**src/rtl/bus_arb_pkg.sv**
```systemverilog
// Shared definitions for the four-master round-robin bus arbiter.
//
// Contents:
//   N_MST        number of masters (fixed at 4)
//   ID_W         width of a master index
//   ST_IDLE/ST_GRANT  raw state encodings; arb_state_e is built on top of them
//   id_to_onehot converts a master index into a one-hot grant vector
package bus_arb_pkg;

    localparam int unsigned N_MST = 4;
    localparam int unsigned ID_W  = 2;

    localparam logic [1:0] ST_IDLE  = 2'b00;
    localparam logic [1:0] ST_GRANT = 2'b01;

    typedef enum logic [1:0] {
        StIdle  = ST_IDLE,
        StGrant = ST_GRANT
    } arb_state_e;

    function automatic logic [N_MST-1:0] id_to_onehot(input logic [ID_W-1:0] id);
        logic [N_MST-1:0] one;
        one = {{(N_MST-1){1'b0}}, 1'b1};
        return one << id;
    endfunction

endpackage

```
**src/rtl/rr_pick4.sv**
```systemverilog
// Combinational round-robin picker for four requesters.
//
// Scans req starting at (ptr+1) mod 4 and wrapping, so ptr itself is checked last.
// Ports:
//   req   [3:0]  request vector
//   ptr   [1:0]  index of the most recent owner
//   found        at least one request bit is set
//   idx   [1:0]  index of the winning requester (0 when found=0)
module rr_pick4
    import bus_arb_pkg::*;
(
    input  logic [N_MST-1:0] req,
    input  logic [ID_W-1:0]  ptr,
    output logic             found,
    output logic [ID_W-1:0]  idx
);

    always_comb begin
        logic [ID_W-1:0] cand;
        found = 1'b0;
        idx   = '0;
        cand  = ptr;
        for (int unsigned i = 1; i <= N_MST; i++) begin
            // 2-bit addition wraps naturally, giving the modulo-4 scan order
            cand = ptr + ID_W'(i);
            if (!found && req[cand]) begin
                found = 1'b1;
                idx   = cand;
            end
        end
    end

endmodule

```
**src/rtl/bus_rr_arbiter4.sv**
```systemverilog
// Four-master round-robin arbiter for the shared system bus.
//
// grant is one-hot (or zero) and registered; grant_id drives the bus mux select and busy
// flags an active grant. All three outputs come from registers updated together.
// When BUS_ARB_TIMEOUT_EN is defined, an owner that has held the bus for MAX_HOLD cycles
// is forced to hand over if another master is waiting and the owner's lock bit is low.
// Without it, an owner keeps the bus while its req stays high and lock is ignored.
//
// Ports:
//   clk       bus clock, rising edge
//   reset     asynchronous active-high reset
//   req [3:0] level requests, one per master
//   lock[3:0] per-master lock; only the owner's bit matters (timeout build only)
//   grant[3:0] one-hot grant
//   grant_id [1:0] index of current owner, valid while busy
//   busy      any grant active
module bus_rr_arbiter4
    import bus_arb_pkg::*;
#(
    parameter int unsigned MAX_HOLD = 8
) (
    input  logic             clk,
    input  logic             reset,
    input  logic [N_MST-1:0] req,
    input  logic [N_MST-1:0] lock,
    output logic [N_MST-1:0] grant,
    output logic [ID_W-1:0]  grant_id,
    output logic             busy
);

    arb_state_e       state_q, state_d;
    logic [N_MST-1:0] grant_q, grant_d;
    logic [ID_W-1:0]  id_q, id_d;
    logic             busy_q, busy_d;
    logic [ID_W-1:0]  last_q, last_d;

    logic             owner_req;
    logic             others_pending;
    logic             timeout_fire;
    logic [ID_W-1:0]  pick_ptr;
    logic             pick_found;
    logic [ID_W-1:0]  pick_idx;

    assign owner_req      = req[id_q];
    assign others_pending = |(req & ~grant_q);

    // In IDLE rotate from the last owner; in GRANT rotate from the current owner.
    assign pick_ptr = (state_q == StGrant) ? id_q : last_q;

    rr_pick4 u_pick (
        .req   (req),
        .ptr   (pick_ptr),
        .found (pick_found),
        .idx   (pick_idx)
    );

`ifdef BUS_ARB_TIMEOUT_EN
    localparam int unsigned HOLD_W = $clog2(MAX_HOLD);
    localparam logic [HOLD_W-1:0] HOLD_MAX = HOLD_W'(MAX_HOLD - 1);

    logic [HOLD_W-1:0] hold_q, hold_d;

    assign timeout_fire = (state_q == StGrant) && (hold_q == HOLD_MAX) && others_pending &&
                          !lock[id_q];

    // Counts grant cycles of the current owner; cleared on every change of ownership.
    always_comb begin
        hold_d = '0;
        if (state_q == StGrant && owner_req && !timeout_fire) begin
            hold_d = (hold_q == HOLD_MAX) ? hold_q : hold_q + 1'b1;
        end
    end

    always_ff @(posedge clk or posedge reset) begin
        if (reset) begin
            hold_q <= '0;
        end else begin
            hold_q <= hold_d;
        end
    end
`else
    logic unused_cfg;

    assign timeout_fire = 1'b0;
    assign unused_cfg   = (^lock) ^ (MAX_HOLD != 0);
`endif

    always_comb begin
        state_d = state_q;
        grant_d = grant_q;
        id_d    = id_q;
        busy_d  = busy_q;
        last_d  = last_q;
        unique case (state_q)
            StIdle: begin
                if (pick_found) begin
                    state_d = StGrant;
                    id_d    = pick_idx;
                    grant_d = id_to_onehot(pick_idx);
                    busy_d  = 1'b1;
                end
            end
            StGrant: begin
                if (!owner_req || timeout_fire) begin
                    last_d = id_q;
                    // The owner's own bit is scanned last, so any other requester wins.
                    if (pick_found && pick_idx != id_q) begin
                        id_d    = pick_idx;
                        grant_d = id_to_onehot(pick_idx);
                    end else begin
                        state_d = StIdle;
                        grant_d = '0;
                        id_d    = '0;
                        busy_d  = 1'b0;
                    end
                end
            end
            default: begin
                state_d = StIdle;
                grant_d = '0;
                id_d    = '0;
                busy_d  = 1'b0;
            end
        endcase
    end

    always_ff @(posedge clk or posedge reset) begin
        if (reset) begin
            state_q <= StIdle;
            grant_q <= '0;
            id_q    <= '0;
            busy_q  <= 1'b0;
            last_q  <= ID_W'(N_MST - 1);
        end else begin
            state_q <= state_d;
            grant_q <= grant_d;
            id_q    <= id_d;
            busy_q  <= busy_d;
            last_q  <= last_d;
        end
    end

    assign grant    = grant_q;
    assign grant_id = id_q;
    assign busy     = busy_q;

endmodule

```
**config.mk**
```make
export PLATFORM = asap7
export DESIGN_NAME = bus_rr_arbiter4
export DESIGN_NICKNAME = d
export VERILOG_FILES = /design/src/rtl/bus_arb_pkg.sv /design/src/rtl/rr_pick4.sv /design/src/rtl/bus_rr_arbiter4.sv
export SDC_FILE = /design/constraint.sdc
export NUM_CORES = 1
export LEC_CHECK = 0
export ABC_CLOCK_PERIOD_IN_PS = 200
export BUFFER_PORTS_ARGS = -buffer_cell BUFx2_ASAP7_75t_R
export CORE_AREA = 3 3 7.5 7.7
export CORNER = BC
export CTS_CLUSTER_SIZE = 28
export DETAILED_ROUTE_END_ITERATION = 10
export DIE_AREA = 0 0 10.5 10.7
export PLACE_DENSITY = 0.87
export SLEW_MARGIN = 20
export SYNTH_ARGS = -nofsm -noshare
export SYNTH_HDL_FRONTEND = slang
export SYNTH_SLANG_ARGS = --single-unit
```
**constraint.sdc**
```tcl
# times in ps, capacitances in fF
create_clock -name clk -period 200 [get_ports clk]
set_input_delay 50 -clock clk [delete_from_list [all_inputs] [get_ports clk]]
set_output_delay 50 -clock clk [all_outputs]
set_load 10 [all_outputs]
```
Yosys cells after proc, flatten, opt, wreduce, memory -nomap -nowiden

Cells that the tools add are included.
W data, S select, Z words.

Bitwise logic cells: 1
Shift-type cells: 1
Magnitude comparators: 5
Equality and inequality tests: 5
Add/sub/neg operators: 3
Reduce and logical (&&, ||, !) cells: 11
Multiplexer cells: 35

Operators by type and width:

| operator              | number |
|---|---|
| $mux W2               | 11 |
| $lt A2 B3 Y1 const B  | 5 |
| $mux W1               | 12 |
| $mux W4               | 3 |
| $bmux W1 S2           | 5 |
| $pmux W2 S2           | 2 |
| $pmux W4 S2           | 1 |
| $ne A2 B2 Y1 const B  | 3 |
| $add A2 B2 Y2 const B | 2 |
| $logic_and A1 B1 Y1   | 4 |
| $reduce_and A2 Y1     | 2 |
| $shl A1 B2 Y4 const A | 1 |
| $logic_not A1 Y1      | 3 |
| $reduce_and A3 Y1     | 1 |
| $add A2 B1 Y2 const B | 1 |
| $eq A2 B1 Y1 const B  | 1 |
| $logic_not A2 Y1      | 1 |
| $ne A2 B2 Y1          | 1 |
| $pmux W1 S2           | 1 |
| $not A1 Y1            | 1 |

Register bits: 11
Output and inout port bits: 7
Word-level logic and storage cells: 66
Bits of input ports: 10

Logic depth before layout (Yosys ltp)

Gate-level depths: netlist (run 1).

Depth after elaboration: 20
Depth in mapped cells: 6
Mapped depth without buffers: 5

Modules after synthesis

From an unflattened synthesis (run 1), not the netlist that was laid out.

Cell total of the unflattened synthesis: 78
Area, all modules: 9.871 um2

Modules (own cells, without submodules):

| module          | cells an instance | seq. area each (um2) | area an instance (um2) | instances |
|---|---|---|---|---|
| bus_rr_arbiter4 | 62                | 3.412                | 8.573                  | 1 |
| rr_pick4        | 16                | 0.000                | 1.298                  | 1 |

Worst setup path after synthesis (run 1)

Ideal clock, no wire load.

Path type: reg-to-reg
Start point: register id_q[0], in the netlist grant_id[0]
End point: register grant_q[0], in the netlist grant[0]
Required time: 185.3 ps
Path buffers: 1
Stages on the path, launching flop included: 7
Setup slack: 5.5 ps
Data arrival time: 179.8 ps
Period minus slack after synthesis: 194.5 ps
Cells stage by stage: DFFASRHQNx1 -> INVx2 -> AO21x1 -> AO21x1 -> BUFx6f -> OAI21x1 -> AO31x2

Word-level cells in the longest chain between the ends: 19

RTL lines:

| what                          | RTL line               | text |
|---|---|---|
| start, declared               | bus_rr_arbiter4.sv:33  | `logic [ID_W-1:0] id_q, id_d;` |
| start signal, assigned        | bus_rr_arbiter4.sv:137 | `id_q <= id_d;` |
| $mux W2                       | bus_rr_arbiter4.sv:48  | `assign pick_ptr = (state_q == StGrant) ? id_q : last_q;` |
| $add A2 B1 Y2                 | rr_pick4.sv:25         | `cand = ptr + ID_W'(i);` |
| $bmux W1 S2                   | rr_pick4.sv:26         | `if (!found && req[cand]) begin` |
| $mux W1 (not written as such) | rr_pick4.sv:26         |  |
| $mux W1                       | rr_pick4.sv:26         |  |
| $logic_not A1 Y1              | rr_pick4.sv:26         |  |
| $logic_and A1 B1 Y1           | rr_pick4.sv:26         |  |
| $mux W1                       | rr_pick4.sv:26         |  |
| [3 not listed]                | n/a                    |  |
| $logic_not A1 Y1              | rr_pick4.sv:26         |  |
| $logic_and A1 B1 Y1           | rr_pick4.sv:26         |  |
| $mux W2                       | rr_pick4.sv:26         |  |
| $ne A2 B2 Y1                  | bus_rr_arbiter4.sv:107 | `if (pick_found && pick_idx != id_q) begin` |
| $logic_and A1 B1 Y1           | bus_rr_arbiter4.sv:107 |  |
| $mux W4                       | bus_rr_arbiter4.sv:107 |  |
| $mux W4                       | bus_rr_arbiter4.sv:104 | `if (!owner_req \|\| timeout_fire) begin` |
| $pmux W4 S2                   | bus_rr_arbiter4.sv:94  | `unique case (state_q)` |
| end signal, assigned          | bus_rr_arbiter4.sv:136 | `grant_q <= grant_d;` |
| end, declared                 | bus_rr_arbiter4.sv:32  | `logic [N_MST-1:0] grant_q, grant_d;` |

Parallel ways exist; a longest one is shown, timed or not. The select of a mux whose other input is x is not followed.
A chain may end at the register's enable or synchronous reset.

Final worst setup path (run 1)

Start point: register state_q[0]
End point: register grant_q[0], in the netlist grant[0]

Word-level cells in the longest chain between the ends: 20

RTL lines:

| what                          | RTL line                                     | text |
|---|---|---|
| start, declared               | bus_rr_arbiter4.sv:31                        | `arb_state_e state_q, state_d;` |
| start signal, assigned        | bus_rr_arbiter4.sv:129                       | `state_q <= StIdle;` |
| start signal, assigned        | bus_rr_arbiter4.sv:135                       | `state_q <= state_d;` |
| $eq A2 B1 Y1                  | bus_rr_arbiter4.sv:48, bus_rr_arbiter4.sv:94 |  |
| $mux W2                       | bus_rr_arbiter4.sv:48                        |  |
| $add A2 B1 Y2                 | rr_pick4.sv:25                               |  |
| $bmux W1 S2                   | rr_pick4.sv:26                               |  |
| $mux W1 (not written as such) | rr_pick4.sv:26                               |  |
| $mux W1                       | rr_pick4.sv:26                               |  |
| $logic_not A1 Y1              | rr_pick4.sv:26                               |  |
| $logic_and A1 B1 Y1           | rr_pick4.sv:26                               |  |
| [4 not listed]                | n/a                                          |  |
| $logic_not A1 Y1              | rr_pick4.sv:26                               |  |
| $logic_and A1 B1 Y1           | rr_pick4.sv:26                               |  |
| $mux W2                       | rr_pick4.sv:26                               |  |
| $ne A2 B2 Y1                  | bus_rr_arbiter4.sv:107                       |  |
| $logic_and A1 B1 Y1           | bus_rr_arbiter4.sv:107                       |  |
| $mux W4                       | bus_rr_arbiter4.sv:107                       |  |
| $mux W4                       | bus_rr_arbiter4.sv:104                       |  |
| $pmux W4 S2                   | bus_rr_arbiter4.sv:94                        |  |

Parallel ways exist; a longest one is shown, timed or not. The select of a mux whose other input is x is not followed.

==> results.yml, run 1 <==
floorplanning:
  start_util: 0.518
  ios: 17
  dieArea_um2: 112
  die_w_um: 10.5
  row_count: 16
  die_h_um: 10.7
  core_area_um2: 19.1
placed_design:
  dp_slack_ps: 10.5
  numPortBuffers: 12
  gp_congestion: 0.501
  dpl_cell_area_um2: 12.0
  dp_hpwl_um: 173
clock_network:
  cts.sinks: 9
  cts_resized: 0
  clk_path_buf_depth: 2
  clockRootBuffer: "BUFx2"
  cts_buffers: 3
  clock_latency_ps: 29
  cts_setup_buffers: 0
  clkSlewWorstSetupHoldPaths_ps: 14
  cts_tree: "done"
  htreeDepth: 1
  hold_buffers: 0
final_layout:
  drive_above_1_share: 0.490
  final_nets: 107
  stdcell_area_um2: 12.4
  final_util: 0.649
  register_area_um2: 3.41
  fillers: 108
  multi_input_area_um2: 5.57
  n_antenna_cell: 0
  area_growth_pct: 25.2
route:
  wl_per_cell_um: 1.51
  wl_um: 193
  first_pass_iters: 4
  drt_iter0_drc: 25
  drcViolationCount: 0
  postRouteAntennaNets: 0
  num_vias: 712
  drt-vias-per-instance: 5.56
worst_setup_path:
  critPathKind: "register to register"
  crit_arrival_ps: 209
  crit_slowest_cell: "DFFASRHQNx1"
  path_max_fanout: 6
  critPathMaxStageDelay_ps: 61
  required_ps: 215
  end_kind: "register"
  cp_top_family: "compound AO/OA/AOI/OAI gates"
  cp_num_buf_inv: 0
  worstSetupStartpointType: "register"
  crit_chain: "AND2x2 -> AO32x1 -> AO21x1 -> AOI211x1 -> AO31x2"
synthesis:
  ys.flop_type: "DFFASRHQNx1"
  syn_avg_cell_area_um2: 0.138
  synth_seq_area_share: 0.344
  synth_common_cells: "INVx1, DFFASRHQNx1, AND2x2, AO21x1, OA211x2"
  synthMostInstantiatedCell: "INVx1"
  yosysWarnings: 1
  synth_area_um2: 9.91
  ys_top_cells_by_area: "DFFASRHQNx1, AO31x2, AND2x2, AO21x1, OA211x2"
  yosys.area.top_type_share: 0.344
  ys_ff_latch: 9
  synth-async-reset-ratio: 1.00
  yosys.area.top_type: "DFFASRHQNx1"
  ys_types: 24
  syn_inst: 72
grt:
  m3_usage: 0.0465
  grt.busiest_layer: "M3"
  grt_pass1_wl_um: 321
  grt-ovfl-total: 0
  grt_start_max_net_pins: 10
  grt_pass1_vias: 699
  grt_usage: 0.0226
  grt_use_m2: 0.0400
  use_m4: 0.0114
pwr:
  irDropWorstVdd_mv: 11.5
  power_density_nw_per_um2: 44700
  p_leak_nw: 6.02
sta:
  rsz0062_at_grt: "false"
  timing.fmax_mhz: 5160
  tns_ps: 0
  drv_slew: 0
  clock_skew_ps: 2.20
  holdWs_ps: 30.6
  max-slew-margin-rel: 0.828
  worstMarginPinSlew_ps: 54.9
  fin_ws_ps: 6.23
  period_needed_ps: 194
  finalHoldViolCount: 0
  setup_viol: 0
  post-route-period-util: 0.969
run_status:
  status: "finished, final reports clean"
worst_hold_path:
  worstHoldPathType: "input port to asynchronous set/reset pin"
job:
  max_cap_viol_count: 0
==> worst paths after layout <==
check	startpoint	endpoint	slack (ps)	cells after the start
min in group clk	last_q[1]$_DFFE_PP1P_	last_q[1]$_DFFE_PP1P_	41	1
max in group asynchronous	reset	last_q[0]$_DFFE_PP1P_	141	2
worst min-delay path	reset	grant[2]$_DFFE_PP0P_	31	2
worst min register to register	last_q[1]$_DFFE_PP1P_	last_q[1]$_DFFE_PP1P_	41	1
worst max-delay path	state_q[0]$_DFFE_PP0P_	grant[0]$_DFFE_PP0P_	6	5
worst max register to register	state_q[0]$_DFFE_PP0P_	grant[0]$_DFFE_PP0P_	6	5
==> power breakdown <==
part | switching, W | internal, W
clock network | 0.0000249 | 0.0000535
registers | 0.0000229 | 0.000105
logic | 0.000203 | 0.000145
==> cell families after synthesis <==
logic type | Yosys count | synth area share
flops | 9 | 0.344
other cells | 1 | 0.00441
simple gates | 16 | 0.150
buf+inv | 15 | 0.0897
compound gates | 31 | 0.412
==> placed cells by master, fill, tap and decap left out <==
cell type / synthesis / layout
AND2x2: 8 / 8
AND3x1: 1 / 1
AO211x2: 1 / 1
AO21x1: 8 / 8
AO21x2: 1 / 1
AO31x2: 4 / 4
AO32x1: 1 / 1
AOI211x1: 1 / 1
AOI21x1: 2 / 2
AOI221x1: 1 / 1
AOI22x1: 1 / 1
BUFx12: 0 / 1
BUFx2: 0 / 15
BUFx3: 0 / 2
DFFASRHQNx1: 9 / 9
INVx1: 11 / 11
INVx2: 2 / 2
NAND2x1: 2 / 2
NAND2x2: 1 / 1
NOR2x1: 1 / 1
OA211x2: 6 / 6
OA21x2: 3 / 3
OAI21x1: 2 / 2
OR2x2: 2 / 2
OR4x2: 1 / 1
TIEHIx1: 1 / 9
==> metal layers <==
layer  vias up  share of wire  wire (um)
M5           0          0.036          7
M4           7           0.12         24
M7           -              0          0
M3          35           0.51         99
M6           0              0          0
M2         381           0.32         61
M1         289              -          -
==> sequential cells by signal (all words and copies together) (netlist names) <==
| signal | count |
|---|---|
| state_q | 1 |
| last_q | 2 |
| grant_id | 2 |
| grant | 4 |
==> metrics by stage <==
| stage | total power, W | std cells |
|---|---|---|
| finish | 0.000555 | 128 |
| global route | 0.000574 | 128 |
| CTS | 0.000559 | 128 |
| detailed placement | 0.000481 | 124 |
| global placement | 0.000474 | 124 |
| floorplan | 0.000440 | 80 |
==> layout make-up <==
class                           count  share of cell area
Clock buffer                        4              0.0364
Inverter                           13              0.0482
Multi-Input combinational cell     47               0.449
Sequential cell                     9               0.275
Tap cell                           32              0.0752
Tie cell                            9              0.0317
Timing Repair Buffer               14              0.0846
Note: power is estimated with default switching activity, not from simulation.
==> run 2, diff against run 1 <==
- ABC_CLOCK_PERIOD_IN_PS: 200 -> 160
- CELL_PAD_IN_SITES_DETAIL_PLACEMENT: not set -> 0
- CELL_PAD_IN_SITES_GLOBAL_PLACEMENT: not set -> 1
- CORE_AREA: 3 3 7.5 7.7 -> 3 3 8.3 8.5
- DIE_AREA: 0 0 10.5 10.7 -> 0 0 11.3 11.5
- PLACE_DENSITY: 0.87 -> 0.85
- clock period: 200 -> 160 ps (I/O delays scaled with it)
==> results.yml, run 2 (synthesis results as in run 1) <==
run_status:
  status: "complete, but fails checks"
  violations: "negative setup slack"
route:
  drcViolationCount: 0
  routed-wl-m3_um: 100
  wl_um: 216
  num_vias: 800
  wl_per_cell_um: 1.38
  postRouteAntennaNets: 0
  wl_m2_um: 76
  drt-vias-per-instance: 5.10
  wl_m4_um: 35
  highest_layer: "M5"
  first_pass_iters: 2
  drt_iter0_drc: 3
worst_setup_path:
  worstSetupStartpointType: "register"
  cp_top_family: "buffers and inverters"
  critPathMaxStageDelay_ps: 50
  critPathKind: "register to output pin"
  crit_arrival_ps: 138
  required_ps: 120
  crit_slowest_cell: "DFFASRHQNx1"
  path_max_fanout: 5
  crit_chain: "BUFx3 -> INVx3 -> BUFx3 -> BUFx6f"
  path_common_cell: "BUFx3"
  cp_num_buf_inv: 4
  end_kind: "output pin"
floorplanning:
  die_w_um: 11.3
  core_area_um2: 26.9
  start_util: 0.369
  die_h_um: 11.5
  ios: 17
  row_count: 19
  dieArea_um2: 130
sta:
  fin_ws_ps: -17.7
  period_needed_ps: 178
  tns_ps: -133
  holdWs_ps: 22.1
  rsz0062_at_grt: "true"
  finalHoldViolCount: 0
  worstMarginPinSlew_ps: 56.8
  clock_skew_ps: 1.54
  drv_slew: 0
  max-slew-margin-rel: 0.823
  timing.fmax_mhz: 5630
  setup_viol: 11
  post-route-period-util: 1.11
clock_network:
  htreeDepth: 1
  cts_buffers: 3
  cts_tree: "done"
  clock_latency_ps: 28
  clockRootBuffer: "BUFx2"
  clk_path_buf_depth: 2
  cts.sinks: 9
  clkSlewWorstSetupHoldPaths_ps: 13
final_layout:
  final_nets: 130
  n_antenna_cell: 0
  layout_commonest_cell: "BUFx3"
  fillers: 148
  final_cell_mix: "BUFx3, BUFx2, INVx1"
  drive_above_1_share: 0.622
  largest_reg_flops: 4
  area_growth_pct: 55.2
  final_util: 0.572
pwr:
  share_comb_of_total_power: 0.750
  power_frac_clock: 0.073
  power.switching_w: 0.000353
  p_int_w: 0.000487
  p_leak_nw: 8.97
  irDropWorstVdd_mv: 20.2
  p_sw_frac: 0.420
  seq_power_share: 0.177
  power_density_nw_per_um2: 54600
placed_design:
  numPortBuffers: 12
  gp_congestion: 0.472
  dp_hpwl_um: 186
job:
  max_cap_viol_count: 0
grt:
  grt_pass1_wl_um: 342
  grt_usage: 0.0205
  grt_start_max_net_pins: 10
  grt_pass1_vias: 789
  grt-ovfl-total: 0
worst_hold_path:
  worstHoldPathType: "input port to asynchronous set/reset pin"
## run 2: final timing paths
kind | endpoint | cells past startpoint | startpoint | slack, ps
setup / recovery | busy | 4 | state_q[0]$_DFFE_PP0P_ | -18
hold / removal | grant_id[0]$_DFFE_PP0P_ | 2 | reset | 22
setup reg to reg | grant_id[0]$_DFFE_PP0P_ | 7 | state_q[0]$_DFFE_PP0P_ | -18
hold reg to reg | last_q[1]$_DFFE_PP1P_ | 2 | last_q[1]$_DFFE_PP1P_ | 52
max in group asynchronous | last_q[1]$_DFFE_PP1P_ | 2 | reset | 109
min in group clk | state_q[0]$_DFFE_PP0P_ | 3 | req[3] | 52
## run 2: power groups by stage
stage          Sequential [W]   Clock, W  Combinational (W)
3_3_place_gp         0.000151          0           0.000532
5_1_grt              0.000151  0.0000639           0.000653
6_report             0.000149  0.0000612           0.000630
4_1_cts              0.000149  0.0000615           0.000593
3_5_place_dp         0.000150          0           0.000538
2_1_floorplan        0.000158          0           0.000394
## run 2: cell type report
cell class / instances / area (um^2) / area share
Inverter: 13 / 0.656 / 0.0427
Clock buffer: 4 / 0.292 / 0.0190
Tap cell: 38 / 1.11 / 0.0720
Tie cell: 9 / 0.394 / 0.0256
Sequential cell: 9 / 3.41 / 0.222
Timing Repair Buffer: 37 / 3.75 / 0.244
Multi-Input combinational cell: 47 / 5.77 / 0.375
## run 2: per-layer routing
metal	global-route usage	up-vias
M4	0.0206	7
M7	0	-
M5	0.00641	0
M2	0.0367	426
M6	0	0
M3	0.0380	32
M1	-	335
## run 2: per-stage QoR
step	total power, W	area (um^2)	std cells	setup slack (ps)
floorplan	0.000552	10.3	80	-26.2
global placement	0.000682	14.0	148	-15.1
detailed placement	0.000688	14.0	148	-16.0
CTS	0.000803	14.9	154	-18.4
global route	0.000868	15.4	157	-22.9
finish	0.000840	15.4	157	-17.7
## run 2: what timing repair did
item,in CTS,in global routing
hold buffers,0,0
setup endpoints to repair,11,11
pin swaps,0,9
setup buffers,2,3
gates resized for setup,13,6
